===== config.mk =====
export PLATFORM = asap7
export DESIGN_NAME = game_turn_controller_flat
export DESIGN_NICKNAME = d
export VERILOG_FILES = /design/src/rtl/ss_game_pkg.sv /design/src/rtl/game_turn_controller_if.sv /design/src/rtl/turn_timer.sv /design/src/rtl/game_turn_controller.sv /design/src/flat_wrapper.sv
export SDC_FILE = /design/constraint.sdc
export NUM_CORES = 1
export LEC_CHECK = 0
export ABC_AREA = 1
export BUFFER_PORTS_ARGS = -buffer_cell BUFx2_ASAP7_75t_R
export CAP_MARGIN = 20
export CORE_ASPECT_RATIO = 2
export CORE_UTILIZATION = 50
export CORNER = WC
export DETAILED_ROUTE_END_ITERATION = 10
export GPL_ROUTABILITY_DRIVEN = 0
export GPL_TIMING_DRIVEN = 0
export HOLD_SLACK_MARGIN = 8.0
export PLACE_DENSITY = 0.71
export SLEW_MARGIN = 20
export SYNTH_ARGS = -nofsm -noshare
export SYNTH_HDL_FRONTEND = slang
export SYNTH_SLANG_ARGS = --single-unit

===== constraint.sdc =====
# times in ps, capacitances in fF
create_clock -name clk -period 980 [get_ports clk]
set_input_delay 245 -clock clk [delete_from_list [all_inputs] [get_ports clk]]
set_output_delay 245 -clock clk [all_outputs]
set_load 2 [all_outputs]

===== src/rtl/ss_game_pkg.sv =====
// Shared constants for the SubtractSquare turn controller: FSM encodings,
// player identifiers and the forced-move input value.
package ss_game_pkg;

  typedef logic [3:0] state_t;

  localparam state_t IDLE      = 4'd0;
  localparam state_t RST_MV    = 4'd1;
  localparam state_t ARM       = 4'd2;
  localparam state_t INIT_WAIT = 4'd3;
  localparam state_t TURN_WAIT = 4'd4;
  localparam state_t ISSUE     = 4'd5;
  localparam state_t SETTLE    = 4'd6;
  localparam state_t CHECK     = 4'd7;
  localparam state_t ROUND_END = 4'd8;
  localparam state_t MATCH_END = 4'd9;

  localparam logic PLAYER_1 = 1'b0;
  localparam logic PLAYER_2 = 1'b1;

  // single_move rejects a zero root, so loading it yields the forced move
  localparam logic [3:0] FORCED_INPUT = 4'd0;

endpackage


===== src/rtl/game_turn_controller_if.sv =====
// Keypad, single_move and status signals of the turn controller.
// slave = controller side, master = board / environment side.
interface game_turn_controller_if;
  logic       start;
  logic       p1_load;
  logic       p2_load;
  logic [3:0] p1_input;
  logic [3:0] p2_input;
  logic [7:0] game_state;
  logic       move_reset;
  logic       move_start;
  logic       move_load;
  logic [3:0] move_input;
  logic       turn;
  logic       timeout_flag;
  logic       round_over;
  logic       round_winner;
  logic [3:0] p1_score;
  logic [3:0] p2_score;
  logic       match_over;

  modport slave (
    input  start, p1_load, p2_load, p1_input, p2_input, game_state,
    output move_reset, move_start, move_load, move_input, turn, timeout_flag,
           round_over, round_winner, p1_score, p2_score, match_over
  );

  modport master (
    output start, p1_load, p2_load, p1_input, p2_input, game_state,
    input  move_reset, move_start, move_load, move_input, turn, timeout_flag,
           round_over, round_winner, p1_score, p2_score, match_over
  );
endinterface


===== src/rtl/turn_timer.sv =====
// Saturating cycle counter with a terminal-count flag. Counts while enabled,
// holds at COUNT-1 (never wraps), and returns to zero on clear.
module turn_timer #(
  parameter int          CNT_W = 28,
  parameter int unsigned COUNT = 150000000
) (
  input  logic clk,
  input  logic reset_n,
  input  logic clear,
  input  logic enable,
  output logic tc
);
  localparam logic [CNT_W-1:0] LAST = CNT_W'(COUNT - 1);

  logic [CNT_W-1:0] cnt_q;

  // count up while enabled, stop at the last value
  always_ff @(posedge clk or posedge reset_n) begin
    if (reset_n)                     cnt_q <= '0;
    else if (clear)                  cnt_q <= '0;
    else if (enable && cnt_q != LAST) cnt_q <= cnt_q + CNT_W'(1);
  end

  assign tc = enable && (cnt_q == LAST);
endmodule


===== src/rtl/game_turn_controller.sv =====
// Runs single_move through two-player SubtractSquare matches: routes the
// active player's key, forces a move on turn timeout, scores rounds and
// re-arms single_move until one player reaches WIN_SCORE.
module game_turn_controller
  import ss_game_pkg::*;
#(
  parameter int          CNT_W         = 28,
  parameter int unsigned TURN_TIMEOUT  = 150000000,
  parameter int unsigned SETTLE_CYCLES = 4,
  parameter int unsigned WIN_SCORE     = 3
) (
  input logic                   clk,
  input logic                   reset_n,
  game_turn_controller_if.slave bus
);
  localparam int         SET_W = $clog2(SETTLE_CYCLES) + 1;
  localparam logic [3:0] WIN   = 4'(WIN_SCORE);

  state_t     state_q, state_d;
  logic       start_q, p1_load_q, p2_load_q;
  logic       turn_q, turn_d;
  logic [3:0] mv_in_q, mv_in_d;
  logic       to_flag_q, to_flag_d;
  logic       rnd_over_q, rnd_over_d;
  logic       rnd_win_q, rnd_win_d;
  logic [3:0] p1_sc_q, p1_sc_d;
  logic [3:0] p2_sc_q, p2_sc_d;
  logic       match_q, match_d;

  logic       start_ev, p1_ev, p2_ev, act_ev;
  logic [3:0] act_in;
  logic       turn_tc, settle_tc, settling, score_hit;

  assign start_ev  = bus.start   & ~start_q;
  assign p1_ev     = bus.p1_load & ~p1_load_q;
  assign p2_ev     = bus.p2_load & ~p2_load_q;
  // only the active player's key counts, even on a simultaneous press
  assign act_ev    = (turn_q == PLAYER_2) ? p2_ev : p1_ev;
  assign act_in    = (turn_q == PLAYER_2) ? bus.p2_input : bus.p1_input;
  assign settling  = (state_q == INIT_WAIT) || (state_q == SETTLE);
  assign score_hit = (p1_sc_q == WIN) || (p2_sc_q == WIN);

  turn_timer #(.CNT_W(CNT_W), .COUNT(TURN_TIMEOUT)) u_turn_tmr (
    .clk     (clk),
    .reset_n (reset_n),
    .clear   (state_q != TURN_WAIT),
    .enable  (state_q == TURN_WAIT),
    .tc      (turn_tc)
  );

  // same counter gives the wait for single_move's output to settle
  turn_timer #(.CNT_W(SET_W), .COUNT(SETTLE_CYCLES)) u_settle_tmr (
    .clk     (clk),
    .reset_n (reset_n),
    .clear   (!settling),
    .enable  (settling),
    .tc      (settle_tc)
  );

  // key edge detectors
  always_ff @(posedge clk or posedge reset_n) begin
    if (reset_n) begin
      start_q   <= 1'b0;
      p1_load_q <= 1'b0;
      p2_load_q <= 1'b0;
    end else begin
      start_q   <= bus.start;
      p1_load_q <= bus.p1_load;
      p2_load_q <= bus.p2_load;
    end
  end

  // match sequencing: next state, turn, latched move and scores
  always_comb begin
    state_d    = state_q;
    turn_d     = turn_q;
    mv_in_d    = mv_in_q;
    to_flag_d  = 1'b0;
    rnd_over_d = rnd_over_q;
    rnd_win_d  = rnd_win_q;
    p1_sc_d    = p1_sc_q;
    p2_sc_d    = p2_sc_q;
    match_d    = match_q;
    case (state_q)
      IDLE: if (start_ev) begin
        p1_sc_d = 4'd0;
        p2_sc_d = 4'd0;
        turn_d  = PLAYER_1;
        state_d = RST_MV;
      end
      RST_MV: state_d = ARM;
      ARM:    state_d = INIT_WAIT;
      // a zero starting pile is unplayable, so re-arm single_move
      INIT_WAIT: if (settle_tc) state_d = (bus.game_state == 8'd0) ? RST_MV : TURN_WAIT;
      TURN_WAIT: begin
        if (act_ev) begin
          mv_in_d = act_in;
          state_d = ISSUE;
        end else if (turn_tc) begin
          mv_in_d   = FORCED_INPUT;
          to_flag_d = 1'b1;
          state_d   = ISSUE;
        end
      end
      ISSUE:  state_d = SETTLE;
      SETTLE: if (settle_tc) state_d = CHECK;
      CHECK: begin
        if (bus.game_state == 8'd0) begin
          // the mover emptied the pile and takes the round
          if (turn_q == PLAYER_1) begin
            if (p1_sc_q < WIN) p1_sc_d = p1_sc_q + 4'd1;
          end else begin
            if (p2_sc_q < WIN) p2_sc_d = p2_sc_q + 4'd1;
          end
          rnd_win_d  = turn_q;
          rnd_over_d = 1'b1;
          state_d    = ROUND_END;
        end else begin
          turn_d  = ~turn_q;
          state_d = TURN_WAIT;
        end
      end
      ROUND_END: begin
        if (score_hit) begin
          match_d = 1'b1;
          state_d = MATCH_END;
        end else if (start_ev) begin
          rnd_over_d = 1'b0;
          turn_d     = ~rnd_win_q;
          state_d    = RST_MV;
        end
      end
      MATCH_END: if (start_ev) begin
        p1_sc_d    = 4'd0;
        p2_sc_d    = 4'd0;
        rnd_over_d = 1'b0;
        match_d    = 1'b0;
        state_d    = RST_MV;
      end
      default: state_d = IDLE;
    endcase
  end

  // state and status registers
  always_ff @(posedge clk or posedge reset_n) begin
    if (reset_n) begin
      state_q    <= IDLE;
      turn_q     <= PLAYER_1;
      mv_in_q    <= 4'd0;
      to_flag_q  <= 1'b0;
      rnd_over_q <= 1'b0;
      rnd_win_q  <= 1'b0;
      p1_sc_q    <= 4'd0;
      p2_sc_q    <= 4'd0;
      match_q    <= 1'b0;
    end else begin
      state_q    <= state_d;
      turn_q     <= turn_d;
      mv_in_q    <= mv_in_d;
      to_flag_q  <= to_flag_d;
      rnd_over_q <= rnd_over_d;
      rnd_win_q  <= rnd_win_d;
      p1_sc_q    <= p1_sc_d;
      p2_sc_q    <= p2_sc_d;
      match_q    <= match_d;
    end
  end

  assign bus.move_reset   = (state_q == IDLE) || (state_q == RST_MV);
  assign bus.move_start   = (state_q == ARM);
  assign bus.move_load    = (state_q == ISSUE);
  assign bus.move_input   = mv_in_q;
  assign bus.turn         = turn_q;
  assign bus.timeout_flag = to_flag_q;
  assign bus.round_over   = rnd_over_q;
  assign bus.round_winner = rnd_win_q;
  assign bus.p1_score     = p1_sc_q;
  assign bus.p2_score     = p2_sc_q;
  assign bus.match_over   = match_q;
endmodule


===== src/flat_wrapper.sv =====
// flat-port wrapper written by rule: the top's interface ports become plain ports
module game_turn_controller_flat import ss_game_pkg::*;
#(
  parameter int          CNT_W         = 28,
  parameter int unsigned TURN_TIMEOUT  = 150000000,
  parameter int unsigned SETTLE_CYCLES = 4,
  parameter int unsigned WIN_SCORE     = 3
)
  (clk, reset_n, bus_start, bus_p1_load, bus_p2_load, bus_p1_input, bus_p2_input, bus_game_state, bus_move_reset, bus_move_start, bus_move_load, bus_move_input, bus_turn, bus_timeout_flag, bus_round_over, bus_round_winner, bus_p1_score, bus_p2_score, bus_match_over);
  game_turn_controller_if bus_i ();
  input logic clk;
  input logic reset_n;
  input wire logic [$bits(bus_i.start)-1:0] bus_start;
  input wire logic [$bits(bus_i.p1_load)-1:0] bus_p1_load;
  input wire logic [$bits(bus_i.p2_load)-1:0] bus_p2_load;
  input wire logic [$bits(bus_i.p1_input)-1:0] bus_p1_input;
  input wire logic [$bits(bus_i.p2_input)-1:0] bus_p2_input;
  input wire logic [$bits(bus_i.game_state)-1:0] bus_game_state;
  output wire logic [$bits(bus_i.move_reset)-1:0] bus_move_reset;
  output wire logic [$bits(bus_i.move_start)-1:0] bus_move_start;
  output wire logic [$bits(bus_i.move_load)-1:0] bus_move_load;
  output wire logic [$bits(bus_i.move_input)-1:0] bus_move_input;
  output wire logic [$bits(bus_i.turn)-1:0] bus_turn;
  output wire logic [$bits(bus_i.timeout_flag)-1:0] bus_timeout_flag;
  output wire logic [$bits(bus_i.round_over)-1:0] bus_round_over;
  output wire logic [$bits(bus_i.round_winner)-1:0] bus_round_winner;
  output wire logic [$bits(bus_i.p1_score)-1:0] bus_p1_score;
  output wire logic [$bits(bus_i.p2_score)-1:0] bus_p2_score;
  output wire logic [$bits(bus_i.match_over)-1:0] bus_match_over;
  assign bus_i.start = bus_start;
  assign bus_i.p1_load = bus_p1_load;
  assign bus_i.p2_load = bus_p2_load;
  assign bus_i.p1_input = bus_p1_input;
  assign bus_i.p2_input = bus_p2_input;
  assign bus_i.game_state = bus_game_state;
  assign bus_move_reset = bus_i.move_reset;
  assign bus_move_start = bus_i.move_start;
  assign bus_move_load = bus_i.move_load;
  assign bus_move_input = bus_i.move_input;
  assign bus_turn = bus_i.turn;
  assign bus_timeout_flag = bus_i.timeout_flag;
  assign bus_round_over = bus_i.round_over;
  assign bus_round_winner = bus_i.round_winner;
  assign bus_p1_score = bus_i.p1_score;
  assign bus_p2_score = bus_i.p2_score;
  assign bus_match_over = bus_i.match_over;
  game_turn_controller #(.CNT_W(CNT_W), .TURN_TIMEOUT(TURN_TIMEOUT), .SETTLE_CYCLES(SETTLE_CYCLES), .WIN_SCORE(WIN_SCORE)) u_core (.clk(clk), .reset_n(reset_n), .bus(bus_i));
endmodule

**After elaboration in Yosys (flattened, before gate mapping)**

Cells that the tools add are included.

- Reductions and logical operators: 24
- Equal/unequal tests: 32
- Magnitude comparators: 2
- Add/sub/neg operators: 4
- Muxes and demuxes: 40
- Bitwise gates (word level): 8

Operator list:

| cell | count |
|---|---|
| 4-bit 2-to-1 mux | 17 |
| 28-bit 2-to-1 mux | 2 |
| 4-bit case mux with 9 select lines | 1 |
| 28-bit by 1-bit adder with 28-bit output (second input constant) | 1 |
| 28-bit == test (second input constant) | 1 |
| 28-bit != test (second input constant) | 1 |
| 2-bit by 1-bit != test with 1-bit output (second input constant) | 11 |
| 4-bit by 2-bit == test with 1-bit output (second input constant) | 4 |
| 4-bit by 3-bit == test with 1-bit output (second input constant) | 4 |
| 4-bit case mux with 2 select lines | 2 |
| 5-bit AND reduction | 3 |
| 1-bit 2-to-1 mux | 12 |
| 3-bit 2-to-1 mux | 3 |
| 3-bit AND reduction | 3 |
| 4-bit by 1-bit adder with 4-bit output (second input constant) | 2 |
| 4-bit == test (second input constant) | 2 |
| 8-bit zero test | 1 |
| 4-bit by 2-bit less-than comparator with 1-bit output (second input constant) | 2 |
| 2-bit != test (second input constant) | 4 |
| 2-bit nonzero test | 4 |
| 1-bit case mux with 3 select lines | 2 |
| 3-bit nonzero test | 2 |
| 1-bit inverter | 5 |
| 4-bit by 1-bit == test with 1-bit output (second input constant) | 1 |
| other kinds (12) | 20 |

- Register bits: 55
- Output and inout bits: 20
- Input bits: 21
- Logic and storage cells: 124

**Depth between registers and ports, before layout**

Gate-level depths: netlist of the first run.

- Depth in word-level cells: 5
- Mapped depth: 9
- Mapped depth without buffers: 9

**Modules after synthesis**

A second synthesis of the first run with hierarchy kept.

- Cell total of the unflattened synthesis: 494
- Area, all modules: 64.196 um^2

By module, submodules not included:

| module | seq. area each (um^2) | area each (um^2) | times used | cells each |
|---|---|---|---|---|
| turn_timer (u_core.u_turn_tmr) | 10.614 | 36.537 | 1 | 282 |
| game_turn_controller | 9.098 | 25.048 | 1 | 193 |
| turn_timer (u_core.u_settle_tmr) | 1.137 | 2.610 | 1 | 19 |

**Worst setup path after synthesis of the first run**

No wires, ideal clock.

- Path type: input to register
- From: input port bus_game_state[0]
- To: register u_core.p2_sc_q[1], in the netlist u_core.bus.p2_score[1]
- Path buffers: 0
- Data required time: 944.1 ps
- Setup time: 35.9 ps
- Data arrival time: 469.9 ps
- Cell stages on the path: 7
- Setup slack: 474.2 ps
- Path through: NOR2x1 -> NAND2x1 -> NOR2x1 -> NAND2x2 -> AOI21x1 -> OR2x2 -> NAND2x2

- Word-level cells in the longest chain between the ends: 3

RTL lines:

| element | RTL line | RTL |
|---|---|---|
| start: declaration | flat_wrapper.sv:18 | `input wire logic [$bits(bus_i.game_state)-1:0] bus_game_state;` |
| 8-bit zero test | game_turn_controller.sv:108 | `if (bus.game_state == 8'd0) begin` |
| 2-bit by 1-bit != test with 1-bit output (no source line) | - |  |
| 5-bit AND reduction (no source line) | - |  |
| end signal: assignment | game_turn_controller.sv:164 | `p2_sc_q <= p2_sc_d;` |
| end: declaration | game_turn_controller.sv:27 | `logic [3:0] p2_sc_q, p2_sc_d;` |

No other way between the ends.
A chain may end at the register's enable or synchronous reset.

**Final worst setup path of the first run**

- From: register u_core.state_q[0]
- To: output port bus_move_load

- Word-level cells in the longest chain between the ends: 1

RTL lines:

| element | RTL line | RTL |
|---|---|---|
| start: declaration | game_turn_controller.sv:19 | `state_t state_q, state_d;` |
| start signal: assignment | game_turn_controller.sv:157 | `state_q <= state_d;` |
| 4-bit by 3-bit == test with 1-bit output | game_turn_controller.sv:171 | `assign bus.move_load = (state_q == ISSUE);` |
| end: declaration | flat_wrapper.sv:21 | `output wire logic [$bits(bus_i.move_load)-1:0] bus_move_load;` |

No other way between the ends.

==> results of run 1 <==
[synth_stat cells, types with 5 or more instances]
library cell	instances
XOR2x2_ASAP7_75t_R	8
NAND2x1_ASAP7_75t_R	60
AOI21x1_ASAP7_75t_R	27
AND3x1_ASAP7_75t_R	22
AND2x2_ASAP7_75t_R	30
AO21x1_ASAP7_75t_R	13
NAND3x1_ASAP7_75t_R	8
OAI21x1_ASAP7_75t_R	11
OAI22x1_ASAP7_75t_R	5
DFFASRHQNx1_ASAP7_75t_R	55
INVx1_ASAP7_75t_R	51
NOR2x1_ASAP7_75t_R	53
NOR2x2_ASAP7_75t_R	5
NAND2x2_ASAP7_75t_R	8
[logic make-up (layout without fill, tap and decap cells)]
| logic type | count (synthesis) | in the layout | synth area share, % |
|---|---|---|---|
| other cells | 1 | 55 | 0.0844 |
| xor+xnor | 9 | 9 | 2.78 |
| flops | 55 | 55 | 40.2 |
| compound gates | 65 | 65 | 14.5 |
| simple gates | 198 | 198 | 36.4 |
| buf+inv | 62 | 112 | 6.05 |
[critical path, delay by kind of cell, from the launching register on]
kind / cells / cell delay [ps]
buffers and inverters: 2 / 97
DFF: 1 / 142
and+or+nand+nor: 1 / 49
[where the power goes]
group	internal (mW)	leakage (nW)	switching, mW	total, mW
combinational	0.0346	465	0.0490	0.0841
clock	0.00841	11.8	0.0168	0.0252
sequential	0.0475	111	0.00989	0.0574
[sequential cells by signal (all words and copies together), names as in the netlist]
register / flops
u_core.bus.match_over: 1
u_core.bus.move_input: 4
u_core.bus.p1_score: 4
u_core.bus.p2_score: 4
u_core.bus.round_over: 1
u_core.bus.round_winner: 1
u_core.bus.timeout_flag: 1
u_core.bus.turn: 1
u_core.p1_load_q: 1
u_core.p2_load_q: 1
u_core.start_q: 1
u_core.state_q: 4
u_core.u_settle_tmr.cnt_q: 3
u_core.u_turn_tmr.cnt_q: 28
[metal layers]
layer / routed length (um) / global-route usage (%) / vias up
M4: 64 / 1.71 / 25
M6: 0 / 0 / 0
M5: 28 / 2.72 / 0
M7: 0 / 0 / -
M1: - / - / 1376
M3: 460 / 16.2 / 131
M2: 354 / 17.4 / 1908
[worst max path at each step]
stage	end	start	cells after the start	slack, ps
finish	bus_move_load	u_core.state_q[0]$_DFFE_PP0P_	3	360
global route	bus_move_load	u_core.state_q[0]$_DFFE_PP0P_	3	347
CTS	bus_move_load	u_core.state_q[0]$_DFFE_PP0P_	3	358
detailed placement	u_core.bus.p2_score[1]$_DFFE_PP0P_	bus_game_state[0]	8	427
global placement	u_core.state_q[3]$_DFFE_PP0P_	reset_n	2	388
floorplan	u_core.bus.p2_score[1]$_DFFE_PP0P_	bus_game_state[0]	7	474
[cell type report]
type / count / area share (%)
Multi-Input combinational cell: 272 / 45.2
Sequential cell: 55 / 33.9
Timing Repair Buffer: 42 / 5.60
Tap cell: 106 / 5.03
Inverter: 57 / 4.39
Tie cell: 55 / 3.91
Clock buffer: 5 / 0.830
Buffer: 5 / 0.759
Clock inverter: 3 / 0.379
[per-stage QoR]
stage,hold WS [ps],cells
final,84.3,600
after global routing,86.5,600
after CTS,83.7,600
after detailed placement,84.5,592
after global placement,84.0,590
after floorplan,80.0,444
==> results.md, run 1 <==
## Worst setup path
- critical-path cell list: INVx1 > AND3x1 > BUFx2
- stage delay of the slowest cell on the critical path: 142 ps
- CP Data Required Time: 735 ps
- endpoint arrival time on the critical path: 375 ps
- critical setup path kind: register to output pin
- worst-path cell with the longest stage delay: DFFASRHQNx1_ASAP7_75t_R
- reg2reg start: u_core.state_q[1]$_DFFE_PP0P_
- kind of start point of the critical path: register
- kind of capture point of the worst setup path: output pin
- reg-to-reg critical path endpoint: u_core.bus.p2_score[1]$_DFFE_PP0P_
- critical path peak fanout: 7
- number of cell instances on the worst register-to-register path: 7
- setup slack, reg-to-reg: 508 ps

## Floorplan
- die extent in x: 9.20 um
- total I/O pin count: 41
- core footprint: 102 um^2
- die area: 151 um^2
- die height: 16.4 um
- number of standard-cell rows in the floorplan: 53
- effective utilization at floorplan: 50.8%

## Timing
- post-route setup TNS: 0 ps
- max-slew violations: 0
- final count of hold timing violations: 0
- upper clock frequency limit: 1610 MHz
- PnR worst setup slack: 360 ps
- post-route fraction of the period consumed by the critical path: 63.3%
- clock skew after layout: 6.86 ps
- shortest period the worst path allows: 620 ps
- slew margin rel.: 57.7%
- unrepaired setup endpoints after global routing: false
- Worst Max-Slew Pin Slew: 135 ps
- Setup-failing EPs final: 0

## Layout
- most frequent standard cell in the layout excluding fill and tap cells: NAND2x1_ASAP7_75t_R
- Filler cells: 598
- footprint of the multi-input gates: 27.8 um^2
- Antenna Cells: 0
- area growth from synthesis to layout: 18.6%
- post-route core utilization: 60.3%
- total number of nets in the final design: 514
- Non-Filler Cell Area, Final: 61.5 um^2
- Sequential cell area: 20.8 um^2
- proportion of layout cells with a drive suffix above 1: 24.9%
- top library cells by usage in the layout, fill and taps aside: NAND2x1_ASAP7_75t_R (60), DFFASRHQNx1_ASAP7_75t_R (55), TIEHIx1_ASAP7_75t_R (55)

## Yosys
- Post-Synthesis Mean Instance Area: 0.133 um^2
- Syn Inst Count: 390
- cell area after technology mapping: 51.8 um^2
- Post-synth ARST share: 100%
- dominant synthesized flop cell: DFFASRHQNx1_ASAP7_75t_R
- top-area cell type share of the netlist area: 40.2%
- cell types with the largest area share after synthesis: DFFASRHQNx1_ASAP7_75t_R (40%), NAND2x1_ASAP7_75t_R (10%), NOR2x1_ASAP7_75t_R (8.9%), AOI21x1_ASAP7_75t_R (6.1%), AND2x2_ASAP7_75t_R (5.1%)
- synth unique cells: 34
- Seq/Total Area, Yosys: 40.2%
- area leader, netlist: DFFASRHQNx1_ASAP7_75t_R
- register bit count reported by yosys: 55
- YS warnings: 1

## Placement
- worst setup slack before clock tree synthesis: 427 ps
- HPWL after detailed placement: 725 um
- I/O Buffers: 40
- cell area reported after detailed placement: 60.8 um^2

## Power and ir drop
- leakage dissipation: 587 nW
- PD cells: 2710 mW/mm^2
- total power draw: 167 uW
- worst-case vdd ir drop: 1040 uV

## Routing
- number of remaining DRC errors: 0
- DRT Pass-1 Iters: 2
- routed via count divided by cell count: 5.73
- Via Count: 3,440
- routed wire length: 908 um
- average wire per standard cell: 1.51 um
- number of violations reported at the end of detailed-routing iteration 0: 50
- post-detailed-route count of antenna-violating nets: 0

## Worst hold path
- worst hold stages: 1
- Hold/Removal Path Class: register to register
- hold path endpoint: u_core.bus.round_over$_DFFE_PP0P_
- Hold Path Origin: u_core.bus.round_over$_DFFE_PP0P_

## Global routing
- first-pass GRT wire length: 1.52 mm
- grt total ovfl: 0
- via count of the first global-routing pass: 3,324
- Tot GR Track Use: 7.80%
- pin count of the biggest net entering global routing: 22

## Clocking
- root buffer selected by CTS: BUFx4_ASAP7_75t_R
- Num CTS Buffers: 5
- number of buffers added to fix hold violations after cts: 0
- clk slew on worst S/H paths: 46 ps
- post-CTS setup buffer count: 0
- Resized cells post-CTS: 0
- CTS tree: done
- Clock Sinks: 55
- H-tree lvl count: 2
- number of buffers on the longest clock path: 2
- clock insertion delay at the later pin of the skew report: 87 ps

## Outcome
- result of the run: finished, final reports clean

## Flow run
- max_cap viols: 0

Note: power is estimated with default switching activity, not from simulation.
==> inputs of run 2 (changes only) <==
Settings changed: PLACE_DENSITY 0.71 to 0.74.
Clock period 980 ps to 500 ps, I/O delays scaled along.
==> run 2 against run 1 <==
Net effect:
- critical path depth increased by 1
- clock power up 120%
- highest routed layer unchanged
- global-route usage down 0.16 points
- total power increased by 100%
- worst hold slack lost 52 ps
- critical endpoint unchanged
- cell count is 0.67% higher
- setup slack worse by 340 ps
==> results.md, run 2 (synthesis gave the netlist of run 1 again) <==
## Worst setup path
- capture point of the critical path: bus_move_load
- reg-to-reg critical path endpoint: u_core.bus.p2_score[1]$_DFFE_PP0P_
- endpoint arrival time on the critical path: 360 ps, -16 ps
- setup slack, reg-to-reg: 37 ps, -471 ps
- worst setup path startpoint: u_core.state_q[3]$_DFFE_PP0P_
- kind of start point of the critical path: register
- number of cell instances on the worst register-to-register path: 7, unchanged
- critical path peak fanout: 5, -2
- CP Data Required Time: 375 ps, -360 ps
- reg2reg start: u_core.state_q[1]$_DFFE_PP0P_
- critical setup path kind: register to output pin
- kind of capture point of the worst setup path: output pin

## Global routing
- first-pass GRT wire length: 1.49 mm, -1.7%
- pin count of the biggest net entering global routing: 25, +14%
- Tot GR Track Use: 7.63%, -0.16 points
- grt total ovfl: 0, unchanged
- via count of the first global-routing pass: 3,284, -1.2%

## Floorplan
- die area: 151 um^2, unchanged
- core footprint: 102 um^2, unchanged
- effective utilization at floorplan: 50.8%, unchanged
- total I/O pin count: 41, unchanged
- number of standard-cell rows in the floorplan: 53, unchanged
- die height: 16.4 um, unchanged
- die extent in x: 9.20 um, unchanged

## Layout
- number of cells in the finished layout apart from fillers: 604, +0.67%
- Reg with most FFs: u_core.u_turn_tmr.cnt_q
- proportion of layout cells with a drive suffix above 1: 25.5%, +0.60 points
- most frequent standard cell in the layout excluding fill and tap cells: NAND2x1_ASAP7_75t_R
- Filler cells: 584, -2.3%
- total number of nets in the final design: 518, +0.78%
- flip-flop count of the largest register, all copies and words added: 28, unchanged
- Antenna Cells: 0, unchanged
- area growth from synthesis to layout: 19.5%
- top library cells by usage in the layout, fill and taps aside: NAND2x1_ASAP7_75t_R (60), DFFASRHQNx1_ASAP7_75t_R (55), TIEHIx1_ASAP7_75t_R (55)

## Flow run
- max_cap viols: 0, unchanged

## Timing
- post-route setup TNS: 0 ps, unchanged
- post-route fraction of the period consumed by the critical path: 96.9%
- Worst Max-Slew Pin Slew: 126 ps, -8.87 ps
- slew margin rel.: 60.5%, +2.8 points
- clock skew after layout: 7.36 ps, +0.497 ps
- Setup-failing EPs final: 0, unchanged
- unrepaired setup endpoints after global routing: false
- shortest period the worst path allows: 485 ps
- upper clock frequency limit: 2060 MHz
- final count of hold timing violations: 0, unchanged
- PnR worst setup slack: 15.5 ps, -344 ps
- max-slew violations: 0, unchanged

## Clocking
- root buffer selected by CTS: BUFx4_ASAP7_75t_R
- clock insertion delay at the later pin of the skew report: 88 ps, about the same
- Resized cells post-CTS: 0, unchanged
- number of buffers added to fix hold violations after cts: 0, unchanged
- clk slew on worst S/H paths: 49 ps, +3 ps
- CTS tree: done
- H-tree lvl count: 2, unchanged
- Num CTS Buffers: 5, unchanged
- number of buffers on the longest clock path: 2, unchanged
- Clock Sinks: 55, unchanged

## Routing
- number of violations reported at the end of detailed-routing iteration 0: 70, +40%
- routed wire length: 898 um, -1.1%
- DRT Pass-1 Iters: 3, +1
- wire length on M4: 60 um, -6.3%
- routed via count divided by cell count: 5.66, -1.3%
- post-detailed-route count of antenna-violating nets: 0, unchanged
- number of remaining DRC errors: 0, unchanged
- total routed wire length on the M2 layer: 341 um, -3.7%
- Via Count: 3,418, -0.64%
- average wire per standard cell: 1.49 um, -1.8%
- routed length on M3: 465 um, +1.1%

## Power and ir drop
- PD cells: 5420 mW/mm^2, +100%
- worst-case vdd ir drop: 2300 uV, +120%
- leakage dissipation: 596 nW, +1.4%

## Placement
- HPWL after detailed placement: 708 um, -2.4%
- I/O Buffers: 40, unchanged
- instance count after placement with tap cells included: 592, unchanged
- worst setup slack before clock tree synthesis: 40.6 ps, -387 ps

## Worst hold path
- Hold/Removal Path Class: input pin to register

## Outcome
- result of the run: finished, final reports clean

[run 2: metal layers]
metal,track usage (%),part of all wire (%)
M2,17.1,38
M6,0,0
M4,1.47,6.7
M3,15.9,52
M5,2.72,3.3
M7,0,0
[run 2: timing repair]
| item | in CTS | in global routing |
|---|---|---|
| pin swaps | 0 | 0 |
| endpoints found under the setup margin | 1 | 1 |
| setup buffers | 2 | 2 |
| endpoints found under the hold margin | 0 | 0 |
[run 2: per-stage QoR]
stage,hold slack (ps),util (%),power [mW],area [um^2]
finish,31.9,60.7,0.336,62.0
CTS,31.4,60.6,0.337,61.8
floorplan,80.0,-,0.247,54.2
detailed placement,83.2,59.6,0.279,60.8
global placement,83.7,59.0,0.277,60.2
global route,27.4,60.7,0.349,62.0
[run 2: critical path, cell delays in order, from the launching register on]
cell and delay (ps):
DFFASRHQNx1_ASAP7_75t_R 130, NAND2x2_ASAP7_75t_R 50, INVx1_ASAP7_75t_R 28, AND3x1_ASAP7_75t_R 29, BUFx2_ASAP7_75t_R 33
[run 2: worst min-delay path by stage]
stage,end,start,cells after the start,slack [ps]
floorplan,u_core.bus.move_input[0]$_DFFE_PP0P_,u_core.bus.move_input[0]$_DFFE_PP0P_,1,80
global placement,u_core.bus.move_input[0]$_DFFE_PP0P_,u_core.bus.move_input[0]$_DFFE_PP0P_,1,84
detailed placement,u_core.bus.move_input[3]$_DFFE_PP0P_,u_core.bus.move_input[3]$_DFFE_PP0P_,1,83
CTS,u_core.start_q$_DFF_PP0_,bus_start,1,31
global route,u_core.start_q$_DFF_PP0_,bus_start,1,27
finish,u_core.start_q$_DFF_PP0_,bus_start,1,32
[run 2: cell type report]
type | instances | area, um^2 | area share, %
Timing Repair Buffer | 46 | 3.75 | 6.05
Sequential cell | 55 | 20.8 | 33.7
Tie cell | 55 | 2.41 | 3.88
Clock buffer | 6 | 0.714 | 1.15
Clock inverter | 2 | 0.175 | 0.282
Inverter | 57 | 2.70 | 4.35
Buffer | 5 | 0.467 | 0.753
Multi-Input combinational cell | 272 | 27.8 | 44.9
Tap cell | 106 | 3.09 | 4.99
[run 2: power by group]
part | switching [mW] | total (mW) | internal (mW) | leakage [nW]
clock | 0.0334 | 0.0560 | 0.0226 | 15.3
sequential | 0.0159 | 0.109 | 0.0930 | 111
combinational | 0.0996 | 0.171 | 0.0704 | 469
total | 0.149 | 0.336 | 0.186 | 596
==> inputs of run 3 (changes only) <==
Settings changed: BUFFER_PORTS_ARGS -buffer_cell BUFx2_ASAP7_75t_R to unset, DONT_BUFFER_PORTS set to 1, PLACE_DENSITY 0.74 to 0.7.
==> run 3 against run 2 <==
Net effect:
- register-to-register slack got worse by 5 ps
- final area fell by 4.5%
- critical endpoint unchanged
- highest routed layer unchanged
- total power fell by 4.9%
- first-iteration DRC count fell by 50%
==> results.md, run 3 (synthesis gave the netlist of run 1 again) <==
## Flow run
- max_cap viols: 0, unchanged

## Power and ir drop
- PD cells: 5400 mW/mm^2, -0.38%
- net switching share of the total power: 44.4%, about the same
- sequential power share: 35.0%, +2.5 points
- leakage dissipation: 548 nW, -8.0%
- clock power share: 18.0%, +1.3 points
- combinational power share: 46.9%, -3.9 points
- worst-case vdd ir drop: 2430 uV, +5.9%
- switching power of the nets: 142 uW, -4.9%
- total internal power: 177 uW, -4.9%

## Global routing
- grt total ovfl: 0, unchanged
- via count of the first global-routing pass: 3,126, -4.8%
- first-pass GRT wire length: 1.47 mm, -1.5%
- pin count of the biggest net entering global routing: 17, -32%
- Tot GR Track Use: 7.60%, -0.035 points

## Routing
- routed wire length: 884 um, -1.6%
- total routed wire length on the M2 layer: 355 um, +4.1%
- DRT Pass-1 Iters: 3, unchanged
- routed via count divided by cell count: 5.84, +3.1%
- number of violations reported at the end of detailed-routing iteration 0: 35, -50%
- wire length on M4: 55 um, -8.3%
- routed length on M3: 439 um, -5.6%
- Via Count: 3,292, -3.7%
- average wire per standard cell: 1.57 um, +5.4%
- number of remaining DRC errors: 0, unchanged
- post-detailed-route count of antenna-violating nets: 0, unchanged

## Timing
- shortest period the worst path allows: 480 ps, -4.21 ps
- PnR worst setup slack: 19.7 ps, +4.21 ps
- max-slew violations: 0, unchanged
- post-route setup TNS: 0 ps, unchanged
- Worst Max-Slew Pin Slew: 133 ps, +6.40 ps
- upper clock frequency limit: 2080 MHz, +0.88%
- final count of hold timing violations: 0, unchanged
- Setup-failing EPs final: 0, unchanged
- worst hold margin: 14.0 ps, -17.9 ps
- post-route fraction of the period consumed by the critical path: 96.1%, -0.84 points
- unrepaired setup endpoints after global routing: false
- slew margin rel.: 58.5%, -2.0 points
- clock skew after layout: 7.82 ps, +0.464 ps

## Floorplan
- die area: 151 um^2, unchanged
- effective utilization at floorplan: 50.8%, unchanged
- number of standard-cell rows in the floorplan: 53, unchanged
- total I/O pin count: 41, unchanged
- die height: 16.4 um, unchanged
- die extent in x: 9.20 um, unchanged
- core footprint: 102 um^2, unchanged

## Clocking
- Clock Sinks: 55, unchanged
- root buffer selected by CTS: BUFx4_ASAP7_75t_R
- H-tree lvl count: 2, unchanged
- clk slew on worst S/H paths: 46 ps, -2 ps
- number of buffers added to fix hold violations after cts: 3, +3
- clock insertion delay at the later pin of the skew report: 87 ps, about the same
- Resized cells post-CTS: 0, unchanged
- Num CTS Buffers: 5, unchanged
- number of buffers on the longest clock path: 2, unchanged
- CTS tree: done
- post-CTS setup buffer count: 0, -2

## Outcome
- result of the run: finished, final reports clean

## Layout
- area growth from synthesis to layout: 14.1%
- top library cells by usage in the layout, fill and taps aside: NAND2x1_ASAP7_75t_R (60), DFFASRHQNx1_ASAP7_75t_R (55), TIEHIx1_ASAP7_75t_R (55)
- total number of nets in the final design: 478, -7.7%
- proportion of layout cells with a drive suffix above 1: 19.0%, -6.5 points
- Antenna Cells: 0, unchanged
- most frequent standard cell in the layout excluding fill and tap cells: NAND2x1_ASAP7_75t_R
- flip-flop count of the largest register, all copies and words added: 28, unchanged
- Reg with most FFs: u_core.u_turn_tmr.cnt_q
- Filler cells: 581, -0.51%
- number of cells in the finished layout apart from fillers: 564, -6.6%
- post-route core utilization: 58.0%, -2.8 points

## Worst setup path
- top cell family by delay on the critical path: flip-flops
- kind of capture point of the worst setup path: output pin
- endpoint arrival time on the critical path: 355 ps, -4 ps
- stage delay of the slowest cell on the critical path: 141 ps, +11 ps
- critical setup path kind: register to output pin
- critical-path cell list: INVx1 > AND3x1
- critical path peak fanout: 7, +2
- worst path buffer plus inverter count: 1, -1
- reg-to-reg critical path endpoint: u_core.bus.p2_score[1]$_DFFE_PP0P_
- kind of start point of the critical path: register
- number of cell instances on the worst register-to-register path: 7, unchanged
- reg2reg start: u_core.state_q[1]$_DFFE_PP0P_
- CP Data Required Time: 375 ps, about the same
- worst-path cell with the longest stage delay: DFFASRHQNx1_ASAP7_75t_R
- setup slack, reg-to-reg: 32 ps, -5 ps

## Worst hold path
- Hold/Removal Path Class: input pin to async pin

## Placement
- I/O Buffers: 0, -100%
- HPWL after detailed placement: 716 um, +1.1%
- worst setup slack before clock tree synthesis: 41.9 ps, +1.26 ps
- instance count after placement with tap cells included: 553, -6.6%

run 3: final cells by class:
cell class / count / area (um^2) / share of cell area, %
Timing Repair Buffer: 6 / 0.860 / 1.45
Clock inverter: 1 / 0.0729 / 0.123
Sequential cell: 55 / 20.8 / 35.3
Tie cell: 55 / 2.41 / 4.07
Tap cell: 106 / 3.09 / 5.23
Clock buffer: 7 / 0.889 / 1.50
Inverter: 57 / 2.70 / 4.56
Multi-Input combinational cell: 272 / 27.8 / 47.0
Buffer: 5 / 0.467 / 0.789
run 3: power by group through the flow:
stage / Sequential (mW) / Clock (mW) / Combinational, mW
after floorplan: 0.112 / 0 / 0.135
after global placement: 0.114 / 0 / 0.148
after detailed placement: 0.114 / 0 / 0.150
after CTS: 0.112 / 0.0592 / 0.151
after global routing: 0.113 / 0.0615 / 0.159
final: 0.112 / 0.0575 / 0.150
run 3: through the flow:
stage | total power, mW | area (um^2)
2_1_floorplan | 0.247 | 54.2
3_3_place_gp | 0.263 | 57.3
3_5_place_dp | 0.264 | 58.0
4_1_cts | 0.322 | 59.1
5_1_grt | 0.333 | 59.1
6_report | 0.319 | 59.1
run 3: worst reg2reg max path, stage by stage, from the launching register on:
cell and delay (ps):
DFFASRHQNx1_ASAP7_75t_R 142, NAND2x2_ASAP7_75t_R 55, NOR2x2_ASAP7_75t_R 35, NAND2x1_ASAP7_75t_R 36
AO21x1_ASAP7_75t_R 54, AOI21x1_ASAP7_75t_R 46, OR2x2_ASAP7_75t_R 55, NAND2x2_ASAP7_75t_R 18
run 3: worst max path at each step:
| stage | from | slack [ps] | end | cells past startpoint |
|---|---|---|---|---|
| floorplan | u_core.state_q[1]$_DFFE_PP0P_ | 73 | u_core.bus.p2_score[1]$_DFFE_PP0P_ | 7 |
| global placement | u_core.state_q[1]$_DFFE_PP0P_ | 42 | u_core.bus.p2_score[1]$_DFFE_PP0P_ | 7 |
| detailed placement | u_core.state_q[1]$_DFFE_PP0P_ | 42 | u_core.bus.p2_score[1]$_DFFE_PP0P_ | 7 |
| CTS | u_core.state_q[0]$_DFFE_PP0P_ | 16 | bus_move_load | 2 |
| global route | u_core.state_q[0]$_DFFE_PP0P_ | 4 | bus_move_load | 2 |
| finish | u_core.state_q[0]$_DFFE_PP0P_ | 20 | bus_move_load | 2 |
run 3: per-layer routing:
metal,up-vias,part of all wire (%),GRT usage [%]
M1,1304,-,-
M2,1826,40,17.7
M3,135,50,15.2
M4,27,6.2,1.66
M5,0,3.7,2.69
M6,0,0,0
M7,-,0,0
